$ cat config.mk
export PLATFORM = ihp-sg13g2
export DESIGN_NAME = spi_slave
export DESIGN_NICKNAME = d
export VERILOG_FILES = /design/src/rtl/spi_pkg.sv /design/src/rtl/spi_sync.sv /design/src/rtl/spi_slave.sv
export SDC_FILE = /design/constraint.sdc
export NUM_CORES = 1
export LEC_CHECK = 0
export ABC_AREA = 1
export BUFFER_PORTS_ARGS = -buffer_cell sg13g2_buf_2
export CAP_MARGIN = 0
export CORE_AREA = 25 25 114 117
export DETAILED_ROUTE_END_ITERATION = 16
export DIE_AREA = 0 0 139 142
export PLACE_DENSITY = 0.78
export SETUP_SLACK_MARGIN = 0.1
export SLEW_MARGIN = 25
export SYNTH_ARGS = -nofsm -noshare
export SYNTH_HDL_FRONTEND = slang
export SYNTH_SLANG_ARGS = --single-unit
$ cat constraint.sdc
create_clock -name clk -period 2.9 [get_ports clk]
set_input_delay 0.29 -clock clk [delete_from_list [all_inputs] [get_ports clk]]
set_output_delay 0.29 -clock clk [all_outputs]
set_load 0.1 [all_outputs]
$ cat src/rtl/spi_pkg.sv
// Shared types and defaults for the SPI responder slice.
package spi_pkg;

  typedef enum logic [1:0] {
    IDLE  = 2'd0,
    SHIFT = 2'd1,
    DONE  = 2'd2
  } spi_state_t;

  localparam int unsigned SPI_DATA_WIDTH  = 8;
  localparam int unsigned SPI_SYNC_STAGES = 2;
  localparam logic        CS_IDLE         = 1'b1;

endpackage

$ cat src/rtl/spi_sync.sv
// N-flop synchronizer with a selectable synchronous reset level.
module spi_sync #(
  parameter int unsigned N       = 2,
  parameter logic        RST_VAL = 1'b0
) (
  input  logic clk,
  input  logic reset,
  input  logic i_d,
  output logic o_q
);

  logic [N-1:0] r_sync;

  always_ff @(posedge clk) begin
    if (reset) r_sync <= {N{RST_VAL}};
    else       r_sync <= {r_sync[N-2:0], i_d};
  end

  assign o_q = r_sync[N-1];

endmodule

$ cat src/rtl/spi_slave.sv
// SPI responder, oversampled on the system clock; LSB-first frames by default,
// MSB-first in both directions when SPI_SLAVE_MSB_FIRST_EN is defined.
module spi_slave
  import spi_pkg::*;
#(
  parameter int unsigned DATA_WIDTH  = SPI_DATA_WIDTH,
  parameter int unsigned SYNC_STAGES = SPI_SYNC_STAGES
) (
  input  logic                  clk,
  input  logic                  reset,
  input  logic                  SCLK,
  input  logic                  CS_n,
  input  logic                  MOSI,
  output logic                  MISO,
  input  logic [DATA_WIDTH-1:0] slaveDataToSend,
  input  logic                  txLoad,
  output logic [DATA_WIDTH-1:0] slaveDataReceived,
  output logic                  rxValid,
  output logic                  busy,
  output logic                  frameError
);

  localparam int unsigned CNT_W = $clog2(DATA_WIDTH) + 1;
`ifdef SPI_SLAVE_MSB_FIRST_EN
  localparam int unsigned PRE_IDX  = DATA_WIDTH - 1;
  localparam int unsigned NEXT_IDX = DATA_WIDTH - 2;
`else
  localparam int unsigned PRE_IDX  = 0;
  localparam int unsigned NEXT_IDX = 1;
`endif

  logic w_sclk_s, w_cs_s, w_mosi_s;
  logic r_sclk_prev, r_cs_prev;
  logic w_sclk_fall, w_cs_fall, w_cs_rise, w_last;

  spi_sync #(.N(SYNC_STAGES), .RST_VAL(1'b0))
    u_sync_sclk (.clk(clk), .reset(reset), .i_d(SCLK), .o_q(w_sclk_s));
  spi_sync #(.N(SYNC_STAGES), .RST_VAL(CS_IDLE))
    u_sync_cs   (.clk(clk), .reset(reset), .i_d(CS_n), .o_q(w_cs_s));
  spi_sync #(.N(SYNC_STAGES), .RST_VAL(1'b0))
    u_sync_mosi (.clk(clk), .reset(reset), .i_d(MOSI), .o_q(w_mosi_s));

  spi_state_t            r_state, w_state_nxt;
  logic [DATA_WIDTH-1:0] r_tx_hold, w_tx_hold_nxt;
  logic [DATA_WIDTH-1:0] r_tx_shift, w_tx_shift_nxt;
  logic [DATA_WIDTH-1:0] r_rx_shift, w_rx_shift_nxt, w_rx_shifted;
  logic [DATA_WIDTH-1:0] r_data, w_data_nxt;
  logic [CNT_W-1:0]      r_bit_cnt, w_bit_cnt_nxt;
  logic                  r_miso, w_miso_nxt;
  logic                  r_rx_valid, w_rx_valid_nxt;
  logic                  r_busy, w_busy_nxt;
  logic                  r_frame_err, w_frame_err_nxt;

  assign w_sclk_fall = r_sclk_prev & ~w_sclk_s;
  assign w_cs_fall   = r_cs_prev & ~w_cs_s;
  assign w_cs_rise   = ~r_cs_prev & w_cs_s;
  assign w_last      = w_sclk_fall && (r_bit_cnt == CNT_W'(DATA_WIDTH - 1));

`ifdef SPI_SLAVE_MSB_FIRST_EN
  assign w_rx_shifted = {r_rx_shift[DATA_WIDTH-2:0], w_mosi_s};
`else
  assign w_rx_shifted = {w_mosi_s, r_rx_shift[DATA_WIDTH-1:1]};
`endif

  always_ff @(posedge clk) begin
    if (reset) begin
      r_sclk_prev <= 1'b0;
      r_cs_prev   <= CS_IDLE;
      r_state     <= IDLE;
      r_tx_hold   <= '0;
      r_tx_shift  <= '0;
      r_rx_shift  <= '0;
      r_data      <= '0;
      r_bit_cnt   <= '0;
      r_miso      <= 1'b0;
      r_rx_valid  <= 1'b0;
      r_busy      <= 1'b0;
      r_frame_err <= 1'b0;
    end else begin
      r_sclk_prev <= w_sclk_s;
      r_cs_prev   <= w_cs_s;
      r_state     <= w_state_nxt;
      r_tx_hold   <= w_tx_hold_nxt;
      r_tx_shift  <= w_tx_shift_nxt;
      r_rx_shift  <= w_rx_shift_nxt;
      r_data      <= w_data_nxt;
      r_bit_cnt   <= w_bit_cnt_nxt;
      r_miso      <= w_miso_nxt;
      r_rx_valid  <= w_rx_valid_nxt;
      r_busy      <= w_busy_nxt;
      r_frame_err <= w_frame_err_nxt;
    end
  end

  always_comb begin
    w_state_nxt     = r_state;
    w_tx_hold_nxt   = txLoad ? slaveDataToSend : r_tx_hold;
    w_tx_shift_nxt  = r_tx_shift;
    w_rx_shift_nxt  = r_rx_shift;
    w_data_nxt      = r_data;
    w_bit_cnt_nxt   = r_bit_cnt;
    w_miso_nxt      = r_miso;
    w_rx_valid_nxt  = 1'b0;
    w_busy_nxt      = r_busy;
    w_frame_err_nxt = 1'b0;
    unique case (r_state)
      IDLE: begin
        w_miso_nxt = r_tx_hold[PRE_IDX];
        if (w_cs_fall) begin
          w_tx_shift_nxt = r_tx_hold;
          w_rx_shift_nxt = '0;
          w_bit_cnt_nxt  = '0;
          w_busy_nxt     = 1'b1;
          w_state_nxt    = SHIFT;
        end
      end
      SHIFT: begin
        if (w_sclk_fall) begin
          w_rx_shift_nxt = w_rx_shifted;
`ifdef SPI_SLAVE_MSB_FIRST_EN
          w_tx_shift_nxt = r_tx_shift << 1;
`else
          w_tx_shift_nxt = r_tx_shift >> 1;
`endif
          w_miso_nxt     = r_tx_shift[NEXT_IDX];
          w_bit_cnt_nxt  = r_bit_cnt + CNT_W'(1);
        end
        if (w_last) begin
          w_data_nxt     = w_rx_shifted;
          w_rx_valid_nxt = 1'b1;
          w_state_nxt    = DONE;
        end
        // CS rise wins over a simultaneous SCLK fall unless that fall was the last bit.
        if (w_cs_rise) begin
          w_state_nxt = IDLE;
          w_busy_nxt  = 1'b0;
          if (!w_last) w_frame_err_nxt = 1'b1;
        end
      end
      DONE: begin
        if (w_cs_rise) begin
          w_state_nxt = IDLE;
          w_busy_nxt  = 1'b0;
        end
      end
      default: w_state_nxt = IDLE;
    endcase
  end

  assign MISO              = r_miso;
  assign slaveDataReceived = r_data;
  assign rxValid           = r_rx_valid;
  assign busy              = r_busy;
  assign frameError        = r_frame_err;

endmodule

* Word-level counts from Yosys, hierarchy flattened *
Cells that the tools add are included.

storage, ports and cells
  flip-flop bits (word level) = 50
  output and inout port bits = 12

cells by class
  $add $sub $neg = 1
  equal/unequal tests = 8
  multiplexer cells = 21
  bitwise operators = 8
  reductions and logical operators = 12

operator list
  operator                                                number
  2-to-1 mux 8 bit                                        4
  case mux 8 bit (2 select lines)                         2
  AND reduction 3 bit                                     3
  2-to-1 mux 2 bit                                        4
  2-to-1 mux 4 bit                                        2
  case mux 4 bit (2 select lines)                         1
  inequality test 2 bit (second input constant)           3
  case mux 2 bit (3 select lines)                         1
  2-to-1 mux 1 bit                                        5
  NOT 1 bit                                               5
  adder 4 x 1 -> 4 bit (second input constant)            1
  == test 4 x 3 -> 1 bit (second input constant)          1
  case mux 1 bit (2 select lines)                         2
  AND reduction 2 bit                                     2
  nonzero test 2 bit                                      2
  OR reduction 2 bit                                      2
  bitwise AND 1 bit                                       3
  inequality test 3 bit (second input constant)           1
  OR reduction 3 bit                                      1
  == test 2 x 1 -> 1 bit (second input constant)          1
  == test 2 bit (second input constant)                   1
  zero test 2 bit                                         1
  inequality test 2 x 1 -> 1 bit (second input constant)  1
  logical AND 1 bit                                       1

* Logic depth before layout (Yosys ltp) *
Gate-level depths: netlist (run 1).

  depth after elaboration = 6
  depth in mapped cells = 8

* Cells and area by module *
A second synthesis (run 1) with hierarchy kept.

second synthesis, totals
  cell total of the unflattened synthesis = 249
  area total of the unflattened synthesis = 3,969.9 µm²

by module, submodules not included
  module                       times used  cells an instance  area an instance (µm²)  seq. area each (µm²)
  spi_slave                    1           227                3,534.4                 2,057.5
  spi_sync at u_sync_mosi ...  2           7                  141.5                   98.0
  spi_sync at u_sync_cs        1           8                  152.4                   98.0

* Worst setup path before layout (run 1) *
Ideal clock, no wire load.

  path type = reg2reg
  start = reg r_state[0]
  end = reg r_data[1], in the netlist slaveDataReceived[1]
  library setup time = 129 ps
  arrival time = 818 ps
  data required time = 2,771 ps
  path slack = 1,953 ps
  stages on the path, launching flop included = 9
  path buffers = 0
  period minus slack after synthesis = 947 ps
  cell sequence = dfrbpq_1 inv_2 nor2_2 inv_4 nor2_2 inv_2 nor2_2 nand2_1 o21ai_1

between the ends
  cells in the longest elaborated chain, start to end = 2

RTL lines
  what                                  line              text
  start: declaration                    spi_slave.sv:43   spi_state_t r_state, w_state_nxt;
  start signal: assignment              spi_slave.sv:82   r_state <= w_state_nxt;
  == test 2 x 1 -> 1 bit                spi_slave.sv:106  unique case (r_state)
  AND reduction 2 bit (no source line)  n/a
  end signal: assignment                spi_slave.sv:86   r_data <= w_data_nxt;
  end: declaration                      spi_slave.sv:47   logic [DATA_WIDTH-1:0] r_data, w_data_nxt;

No other way between the ends.
A chain may end at the register's enable or synchronous reset.

* Worst setup path in the final report (run 1) *
  start = reg r_state[1]
  end = reg r_tx_shift[2]

between the ends
  cells in the longest elaborated chain, start to end = 3
  elaborated cells between the ends (all ways) = 7
  classes of those cells = 3 x eq/ne; 1 x mux; 3 x reduce/logical

RTL lines
  what                                                                          line              text
  == test 2 x 1 -> 1 bit or zero test 2 bit (tied branches)                     spi_slave.sv:106
  inequality test 2 bit (no source line) or nonzero test 2 bit (tied branches)  n/a
  AND reduction 3 bit (no source line)                                          n/a
  end signal: assignment                                                        spi_slave.sv:84   r_tx_shift <= w_tx_shift_nxt;
  end: declaration                                                              spi_slave.sv:45   logic [DATA_WIDTH-1:0] r_tx_shift, w_tx_shift_nxt;

Several ways; a longest one is shown, not always the timed one.

==> run metrics, run 1 <==
antenna violations before repair=0; total number of vias=1626; peak supply drop=3.86 mV; clock latency on the worst-skew pair=0.23 ns; vias in the first global route=1621; crit-path cells=nor2_1 -> nand2_1 -> nand2_1 -> nor2_1 -> nand2_1 -> o21ai_1; DR pass1 iterations=4; MaxCap Viol Count=0; # rows=23; Tapcell Cnt=0; CP Class=flip-flop to flip-flop; first-pass GRT wire length=9860 um; share of cells above drive strength 1=0.136; R2R setup slack=1.62 ns; status=completed; Layout area overhead=18.3%; Post-DP HPWL=4940 um; final count of hold timing violations=0; CP arrival=1.37 ns; Ys Warns=1; TritonCTS sink count=48; Leak=0.211 uW; WHS=0.212 ns; period utilization=0.441; Tightest Pin Transition=0.323 ns; Max FO, Critical Path=8; max-fanout violation count=0; final WL=6140 um; pwr/cell area=269 mW/mm^2; Final #Nets=332; fin crit period=1.28 ns; final setup fails=0; Final Max Slew Viols=0; DIE WIDTH=139 um; GRT Overall Usage=0.0451; slowest library cell on the worst path=nor2_1; Worst Clk Skew=0.00462 ns; Post-Synthesis Cells=234; relative slew slack=0.871; area of the die=0.0197 mm^2; ant diodes=0; Synth Area per Inst=16.5 um^2; Post-CTS Setup Inserts=0; Synth Cell Area=0.00386 mm^2; WL per Instance=19.4 um; CP Data Required Time=2.99 ns; height of the die=142 um; cell mode on critical path=nand2_1; post-synthesis sequential area ratio=0.610; Setup TNS=0 ns; clock buffer depth=2; DRT iter0 DRCs=100; class of the worst hold path=primary input to flip-flop; largest net degree at the start of global routing=9; Num CTS Buffers=9; Worst setup EP type=flip-flop; CTS clk-pin slew, worst paths=0.04 ns; unrepaired setup endpoints after global routing=false; FF+latch area=0.00235 mm^2; Routed Antenna Nets=0; post-cts repair resize count=0; Via density=5.15; Layout Utilization=0.594; CTS tree=built; Synth cell types=18; grt ovf=0; Critical Path Source Type=flip-flop; IO Count=26; H-tree depth=3; Placer Congestion=0.478; slowest stage delay, CP=0.30 ns; CTS root buf=buf_4; # fillers=422; CTS Hold Bufs=0; Core ar.=0.00768 mm^2; I/O Buffers=25; # DRC=0; Max Clock Freq=0.781 GHz; Seq cells post-synth=48; multi-input logic area=0.00131 mm^2; Initial Util=0.502
## layer usage
metal / vias to the layer above / global-route usage / wire, um
Metal1: 903 / - / -
Metal2: 699 / 0.116 / 3430
Metal3: 24 / 0.0696 / 2600
Metal4: 0 / 0.000704 / 119
Metal5: - / 0 / 0
## sequential cells by signal (all words and copies together) (netlist names)
| register | flops |
|---|---|
| u_sync_mosi.r_sync | 2 |
| r_rx_shift | 7 |
| rxValid | 1 |
| busy | 1 |
| u_sync_cs.r_sync | 2 |
| r_cs_prev | 1 |
| MISO | 1 |
| r_state | 2 |
| u_sync_sclk.r_sync | 2 |
| r_tx_hold | 8 |
| r_tx_shift | 7 |
| slaveDataReceived | 8 |
| r_sclk_prev | 1 |
| frameError | 1 |
| r_bit_cnt | 4 |
## area by class of cell
| cell class | count | share of cell area |
|---|---|---|
| flip-flops and latches | 48 | 0.516 |
| multi-input cells | 156 | 0.288 |
| tie cells | 48 | 0.0764 |
| repair buffers | 34 | 0.0641 |
| clock buffers | 9 | 0.0287 |
| inverters | 21 | 0.0271 |
## critical path: cells and delay by family (launching register included)
family / cells / cell delay, ns
AND/OR/NAND/NOR: 5 / 0.83
flip-flops: 1 / 0.25
AO/OA/AOI/OAI: 1 / 0.06
## cells in the mapped netlist
library cell  number  area (um^2)
nor2b_1           15          136
nand2b_1           8         72.6
nor2_2             4         43.5
buf_2              1         9.07
buf_1              7         50.8
inv_2              2         14.5
xor2_1             1         14.5
tiehi              1         7.26
dfrbpq_1          48         2350
nor2_1            20          145
nor3_1             6         54.4
nand2_1           45          327
inv_4              1         10.9
nand3_1            5         45.4
inv_1             18         98.0
o21ai_1           25          227
a21oi_1           25          227
nand2_2            2         21.8
## power breakdown
group	total [uW]	switching [uW]	internal, uW
combinational	61.7	41.1	20.5
clock	245	131	114
sequential	920	7.37	912
total	1230	179	1050
## kinds of logic after synthesis
kind of cell	after synthesis	synth area share
AO/OA/AOI/OAI	50	0.118
flip-flops	48	0.610
other	1	0.00188
buffers and inverters	29	0.0475
XOR/XNOR	1	0.00376
AND/OR/NAND/NOR	105	0.219
## placed cells by master, fill, tap and decap left out, drive strengths merged
master   n
nor2b   15
tiehi   48
dfrbpq  48
a21oi   25
nor3     6
buf     43
xor2     1
nand3    5
o21ai   25
nand2   47
nand2b   8
nor2    24
inv     21
## per-stage QoR
stage	power (uW)	instances	instance area [um^2]	worst slack, ns
finish	1230	316	4560	1.62
global route	1270	316	4560	1.50
CTS	1240	316	4560	1.65
detailed placement	991	307	4430	1.66
global placement	990	307	4430	1.70
floorplan	973	281	4200	1.95
## final timing paths
check / start / to / cells after the start
setup / recovery: r_state[1] / r_tx_shift[2] / 6
hold / removal: SCLK / u_sync_sclk.r_sync[0] / 2
setup reg to reg: r_state[1] / r_tx_shift[2] / 6
hold reg to reg: u_sync_sclk.r_sync[0] / u_sync_sclk.r_sync[1] / 1
Note: power is estimated with default switching activity, not from simulation.
==> run 2, diff against run 1 <==
--- a/config.mk
+++ b/config.mk
@@ -5,13 +5,13 @@
 export SDC_FILE = /design/constraint.sdc
 export NUM_CORES = 1
 export LEC_CHECK = 0
-export ABC_AREA = 1
+export ABC_AREA = 0
 export BUFFER_PORTS_ARGS = -buffer_cell sg13g2_buf_2
 export CAP_MARGIN = 0
-export CORE_AREA = 25 25 114 117
+export CORE_AREA = 25 25 115 118
 export DETAILED_ROUTE_END_ITERATION = 16
-export DIE_AREA = 0 0 139 142
-export PLACE_DENSITY = 0.78
+export DIE_AREA = 0 0 140 143
+export PLACE_DENSITY = 0.81
 export SETUP_SLACK_MARGIN = 0.1
 export SLEW_MARGIN = 25
 export SYNTH_ARGS = -nofsm -noshare
==> constraint.sdc (replaced) <==
create_clock -name clk -period 1 [get_ports clk]
set_input_delay 0.1 -clock clk [delete_from_list [all_inputs] [get_ports clk]]
set_output_delay 0.1 -clock clk [all_outputs]
set_load 0.1 [all_outputs]
==> run 2 against run 1 <==
Maximum frequency is 35% higher. Clock skew is 0.0017 ns lower. Worst hold slack lost 0.18 ns. Utilization up 3.3 points. Sequential share of layout area fell by 5.1 points. Die area grew 1.4%. Critical path depth decreased by 1. Global-route usage up 0.25 points.
==> run metrics, run 2 <==
Max Clock Freq=1.05 GHz (+35%); height of the die=143 um (+0.70%); busiest grt layer=Metal2; Layout area overhead=29.8%; slowest stage delay, CP=0.21 ns (-0.09 ns); worst slack, placed=0.0316 ns (-1.63 ns); GRT Overall Usage=0.0476 (+0.00248); global routing usage on Metal3=0.0753 (+0.00570); Post-Synthesis Cells=217 (-7.3%); CP Data Required Time=1.11 ns (-1.88 ns); ant diodes=0 (unchanged); Synth cell types=28 (+10); ys flop type=dfrbpq_1; total number of vias=1703 (+4.7%); Synth Cell Area=0.00391 mm^2 (+1.5%); I/O Buffers=25 (unchanged); CTS tree=built; DRT iter0 DRCs=79 (-21%); compound-gate portion of the synthesized area=0.114 (-0.00363); post-synth top area cell=dfrbpq_1; period utilization=0.951 (+0.510); clock latency on the worst-skew pair=0.23 ns (about the same); relative slew slack=0.914 (+0.0424); Ys Warns=1 (unchanged); area of the die=0.0200 mm^2 (+1.4%); Metal2 global-route usage=0.121 (+0.00499); largest net degree at the start of global routing=9 (unchanged); # rows=24 (+4.3%); top-count cell post-synth=dfrbpq_1; largest family of logic cells by synthesized area=simple AND/OR/NAND/NOR gates; MaxCap Viol Count=0 (unchanged); peak supply drop=5.37 mV (+39%); vias in the first global route=1767 (+9.0%); DR pass1 iterations=4 (unchanged); Setup WS post-layout=0.0491 ns (-1.57 ns); post-synthesis sequential area ratio=0.601 (-0.00903); # DRC=0 (unchanged); Max FO, Critical Path=8 (unchanged); class of the worst hold path=primary input to flip-flop; Critical Path Source Type=flip-flop; first-pass GRT wire length=10500 um (+6.0%); Initial Util=0.483 (-0.0189); Final Max Slew Viols=0 (unchanged); Metal4 usage=0 (-0.000704); max-fanout violation count=0 (unchanged); CTS root buf=buf_4; Routed Antenna Nets=0 (unchanged); WL per Instance=20.0 um (+2.9%); Synth Area per Inst=18.0 um^2 (+9.5%); Worst setup EP type=flip-flop; IO Count=26 (unchanged); Core ar.=0.00810 mm^2 (+5.5%); # fillers=425 (+0.71%); slowest library cell on the worst path=dfrbpq_2; DIE WIDTH=140 um (+0.72%); pwr/cell area=705 mW/mm^2 (+160%); Tightest Pin Transition=0.217 ns (-0.106 ns); clock buffer depth=2 (unchanged); Via density=5.19 (+0.90%); mux cell area share after synthesis=0.0278 (+0.0278); share of cells above drive strength 1=0.265 (+0.129); Final #Nets=344 (+3.6%); antenna violations before repair=0 (unchanged); H-tree depth=3 (unchanged); final WL=6560 um (+6.8%); critical path buffer and inverter count=2 (+2); Setup TNS=0 ns (unchanged); Num CTS Buffers=9 (unchanged); Tapcell Cnt=0 (unchanged); Worst Clk Skew=0.00290 ns (-0.00172 ns); Post-DP HPWL=4790 um (-3.0%); XOR/XNOR Fraction of Synth Area=0 (-0.00376); CP arrival=1.06 ns (-0.31 ns); commonest non-fill, non-tap cells in the layout=tiehi, dfrbpq_1, buf_2; CP Class=flip-flop to flip-flop; CTS clk-pin slew, worst paths=0.04 ns (about the same); R2R setup slack=0.05 ns (-1.57 ns); Placer Congestion=0.477 (-0.25%); post-synthesis simple-gate area fraction=0.216 (-0.00325); top-area cell type share of the netlist area=0.601 (-0.00903); unrepaired setup endpoints after global routing=true; final setup fails=0 (unchanged); Synth top cells by count=dfrbpq_1, nand2_1, a21oi_1; TritonCTS sink count=48 (unchanged); grt ovf=0 (unchanged); total power=3580 uW (+190%); top cells by area, synth=dfrbpq_1, a21oi_1, nand2_1, nand2b_1, mux2_1; status=completed; final count of hold timing violations=0 (unchanged); fin crit period=0.951 ns (-0.329 ns); Leak=0.213 uW (+1.3%); most common cell after layout, fill and taps aside=tiehi; family with the most delay on the worst path=simple AND/OR/NAND/NOR gates; Seq cells post-synth=48 (unchanged); crit-path cells=nand2b_2 -> buf_4 -> buf_2 -> nor3_1 -> and2_1
## run 2: routing by layer
layer / wire length (um) / vias to the layer above
Metal2: 3710 / 723
Metal5: 0 / -
Metal1: - / 950
Metal3: 2720 / 30
Metal4: 128 / 0
## run 2: final cells by class
cell class / count / area [um^2] / share of cell area
Clock buffer: 9 / 131 / 0.0257
Inverter: 4 / 21.8 / 0.00429
Multi-Input combinational cell: 150 / 1530 / 0.301
Sequential cell: 48 / 2360 / 0.465
Tie cell: 48 / 348 / 0.0686
Timing Repair Buffer: 69 / 688 / 0.135
## run 2: per-stage QoR
| step | util | instance area (um^2) | cells | hold WS [ns] |
|---|---|---|---|---|
| 4_1_cts | 0.608 | 4930 | 321 | 0.0000430 |
| 2_1_floorplan | - | 4250 | 264 | 0.190 |
| 6_report | 0.627 | 5080 | 328 | 0.0349 |
| 3_3_place_gp | 0.570 | 4620 | 304 | 0.248 |
| 3_5_place_dp | 0.570 | 4620 | 304 | 0.252 |
| 5_1_grt | 0.627 | 5080 | 328 | 0.00672 |
## run 2: power by group
| group | internal (uW) | switching (uW) |
|---|---|---|
| Combinational | 94.3 | 123 |
| Sequential | 2630 | 15.3 |
| Clock | 330 | 391 |
## run 2: worst paths after layout
kind / cells past startpoint / start / endpoint
setup / recovery: 5 / r_state[1] / frameError
hold / removal: 2 / CS_n / u_sync_cs.r_sync[0]
setup reg to reg: 5 / r_state[1] / frameError
hold reg to reg: 1 / u_sync_sclk.r_sync[0] / u_sync_sclk.r_sync[1]
## run 2: worst register-to-register path: cells and delay by family, from the launching register on
kind / cells / stage delay [ns]
flops: 1 / 0.21
simple gates: 3 / 0.39
buf+inv: 2 / 0.22
## run 2: timing repair
item,CTS,global route
endpoints found under the setup margin,27,31
pin swaps,9,18
hold buffers,0,2
endpoints found under the hold margin,0,2
gates resized for setup,30,19
setup buffers,8,5
## run 2: cells by family (layout without fill, tap and decap cells)
family,Yosys count,after routing
and+or+nand+nor,96,96
AOI/OAI and AO/OA,48,48
DFF,48,48
buffers and inverters,18,82
muxes,6,6
other,1,48
==> run 3, diff against run 2 <==
--- a/config.mk
+++ b/config.mk
@@ -11,9 +11,8 @@
 export CORE_AREA = 25 25 115 118
 export DETAILED_ROUTE_END_ITERATION = 16
 export DIE_AREA = 0 0 140 143
-export PLACE_DENSITY = 0.81
+export PLACE_DENSITY_LB_ADDON = 0.25
 export SETUP_SLACK_MARGIN = 0.1
-export SLEW_MARGIN = 25
 export SYNTH_ARGS = -nofsm -noshare
 export SYNTH_HDL_FRONTEND = slang
 export SYNTH_SLANG_ARGS = --single-unit
==> run 3 against run 2 <==
Final cell count increased by 0.91%. Non-clock buffer count up 3. Setup slack improved by 0.0039 ns. First-iteration DRC count rose by 5.1%. Clock power is 0.7% lower. Register-to-register slack about the same. Clock-buffer cell count did not move. Clock skew increased by 0.0026 ns. Sequential share of layout area down 0.86 points. Combinational power is 3% higher. Wire length down 0.64%. Critical endpoint is now slaveDataReceived[3].
==> run metrics, run 3 (synthesis results as in run 2) <==
status=completed; final setup fails=0 (unchanged); CTS root buf=buf_4; Tapcell Cnt=0 (unchanged); Routed Antenna Nets=0 (unchanged); CP Class=flip-flop to flip-flop; final WL=6520 um (-0.64%); # fillers=421 (-0.94%); Core ar.=0.00810 mm^2 (unchanged); Reg2Reg Capture Point=slaveDataReceived[3]; Worst R2R Start=r_bit_cnt[1]; critical path buffer and inverter count=2 (unchanged); pwr/cell area=693 mW/mm^2 (-1.8%); DR pass1 iterations=4 (unchanged); slowest library cell on the worst path=dfrbpq_2; Max Clock Freq=1.06 GHz (+0.41%); largest net degree at the start of global routing=9 (unchanged); Final Max Slew Viols=0 (unchanged); CTS clk-pin slew, worst paths=0.05 ns (about the same); Worst Hold Endpoint=u_sync_cs.r_sync[0]; hold_sp=CS_n; DR WL Metal4=119 um (-7.0%); placed inst area=0.00457 mm^2 (-1.1%); IO Count=26 (unchanged); Worst setup EP type=flip-flop; unrepaired setup endpoints after global routing=true; WL per Instance=19.7 um (-1.5%); most common cell after layout, fill and taps aside=tiehi; Leak=0.210 uW (-1.6%); Initial Util=0.483 (unchanged); I/O Buffers=25 (unchanged); final instance area=0.00517 mm^2 (+1.9%); R2R depth=6 (+1); fin crit period=0.947 ns (-0.00385 ns); period utilization=0.947 (-0.00385); DRT iter0 DRCs=83 (+5.1%); Num CTS Buffers=9 (unchanged); DRT Metal2 WL=3830 um (+3.3%); CP Data Required Time=1.11 ns (about the same); MaxCap Viol Count=0 (unchanged); relative slew slack=0.907 (-0.00691); Layout area overhead=32.2%; share of cells above drive strength 1=0.308 (+0.0429); Final #Nets=347 (+0.87%); Placer Congestion=0.480 (+0.57%); Layout Utilization=0.639 (+0.0119); # DRC=0 (unchanged); slowest stage delay, CP=0.19 ns (-0.02 ns); first-pass GRT wire length=9910 um (-5.2%); Critical Path Source Type=flip-flop; total number of vias=1699 (-0.23%); Worst Clk Skew=0.00552 ns (+0.00262 ns); grt ovf=0 (unchanged); DIE WIDTH=140 um (unchanged); Non-Filler Instances=331 (+0.91%); height of the die=143 um (unchanged); peak supply drop=8.50 mV (+58%); CP arrival=1.05 ns (about the same); ant diodes=0 (unchanged); area of the die=0.0200 mm^2 (unchanged); # rows=24 (unchanged); antenna violations before repair=0 (unchanged); crit-path cells=nand3_1 -> buf_2 -> nor4_2 -> buf_8 -> nand2_2 -> a21oi_2; routed wl Metal3=2560 um (-5.7%); Tightest Pin Transition=0.234 ns (+0.0173 ns); H-tree depth=3 (unchanged); CTS tree=built; final count of hold timing violations=0 (unchanged); family with the most delay on the worst path=simple AND/OR/NAND/NOR gates; TritonCTS sink count=48 (unchanged); placed instance count=302 (-0.66%); Via density=5.13 (-1.1%); vias in the first global route=1661 (-6.0%); WHS=0.0316 ns (-0.00337 ns); commonest non-fill, non-tap cells in the layout=tiehi, dfrbpq_1, buf_2; Max FO, Critical Path=8 (unchanged); clock latency on the worst-skew pair=0.23 ns (about the same); hold depth=2 (unchanged); GRT Overall Usage=0.0451 (-0.00249); max-fanout violation count=0 (unchanged); class of the worst hold path=primary input to flip-flop; clock buffer depth=2 (unchanged); R2R setup slack=0.05 ns (about the same); Post-DP HPWL=4740 um (-1.0%)
run 3: changes by cell type in the layout (fill, tap and decap cells not counted), moves of 3 or more:
cell / delta
nand2_2: +7
a21oi_2: +6
a21oi_1: -6
buf_1: +3
nand2_1: -7
run 3: area by class of cell:
cell class / count / area, um^2 / area share
clock buffer: 9 / 131 / 0.0252
inverter: 4 / 23.6 / 0.00456
multi-input combinational: 150 / 1590 / 0.308
sequential: 48 / 2360 / 0.456
tie: 48 / 348 / 0.0673
timing repair buffer: 72 / 719 / 0.139
run 3: metal layers:
metal,global-route usage,share of wire
Metal2,0.126,0.59
Metal3,0.0631,0.39
Metal4,0,0.018
Metal5,0,0
run 3: how the worst max path moves through the flow:
stage	cells after the start	end	from	slack, ns
6_report	6	slaveDataReceived[3]	r_bit_cnt[1]	0.05
5_1_grt	6	slaveDataReceived[4]	r_bit_cnt[1]	-0.002
4_1_cts	6	MISO	r_sclk_prev	0.08
3_5_place_dp	5	r_tx_shift[2]	r_state[1]	0.01
3_3_place_gp	5	r_tx_shift[5]	r_state[1]	0.05
2_1_floorplan	4	slaveDataReceived[7]	r_state[1]	0.12
run 3: repair_timing:
| action | CTS | global route |
|---|---|---|
| hold buffers | 0 | 2 |
| endpoints found under the setup margin | 26 | 30 |
| gates resized for setup | 30 | 38 |
| setup buffers | 12 | 6 |
| pin swaps | 10 | 28 |
| hold endpoints to repair | 0 | 2 |
run 3: per-stage QoR:
step	total power (uW)	TNS, ns	worst slack, ns
final	3580	0	0.0529
after global routing	3710	-0.00231	-0.00229
after CTS	3580	0	0.0806
after detailed placement	2860	0	0.0138
after global placement	2860	0	0.0452
after floorplan	2810	0	0.124
run 3: report_power, final:
part           switching, uW  internal [uW]  total, uW
clock                    385            330        716
combinational            127           96.7        224
sequential              15.5           2630       2640
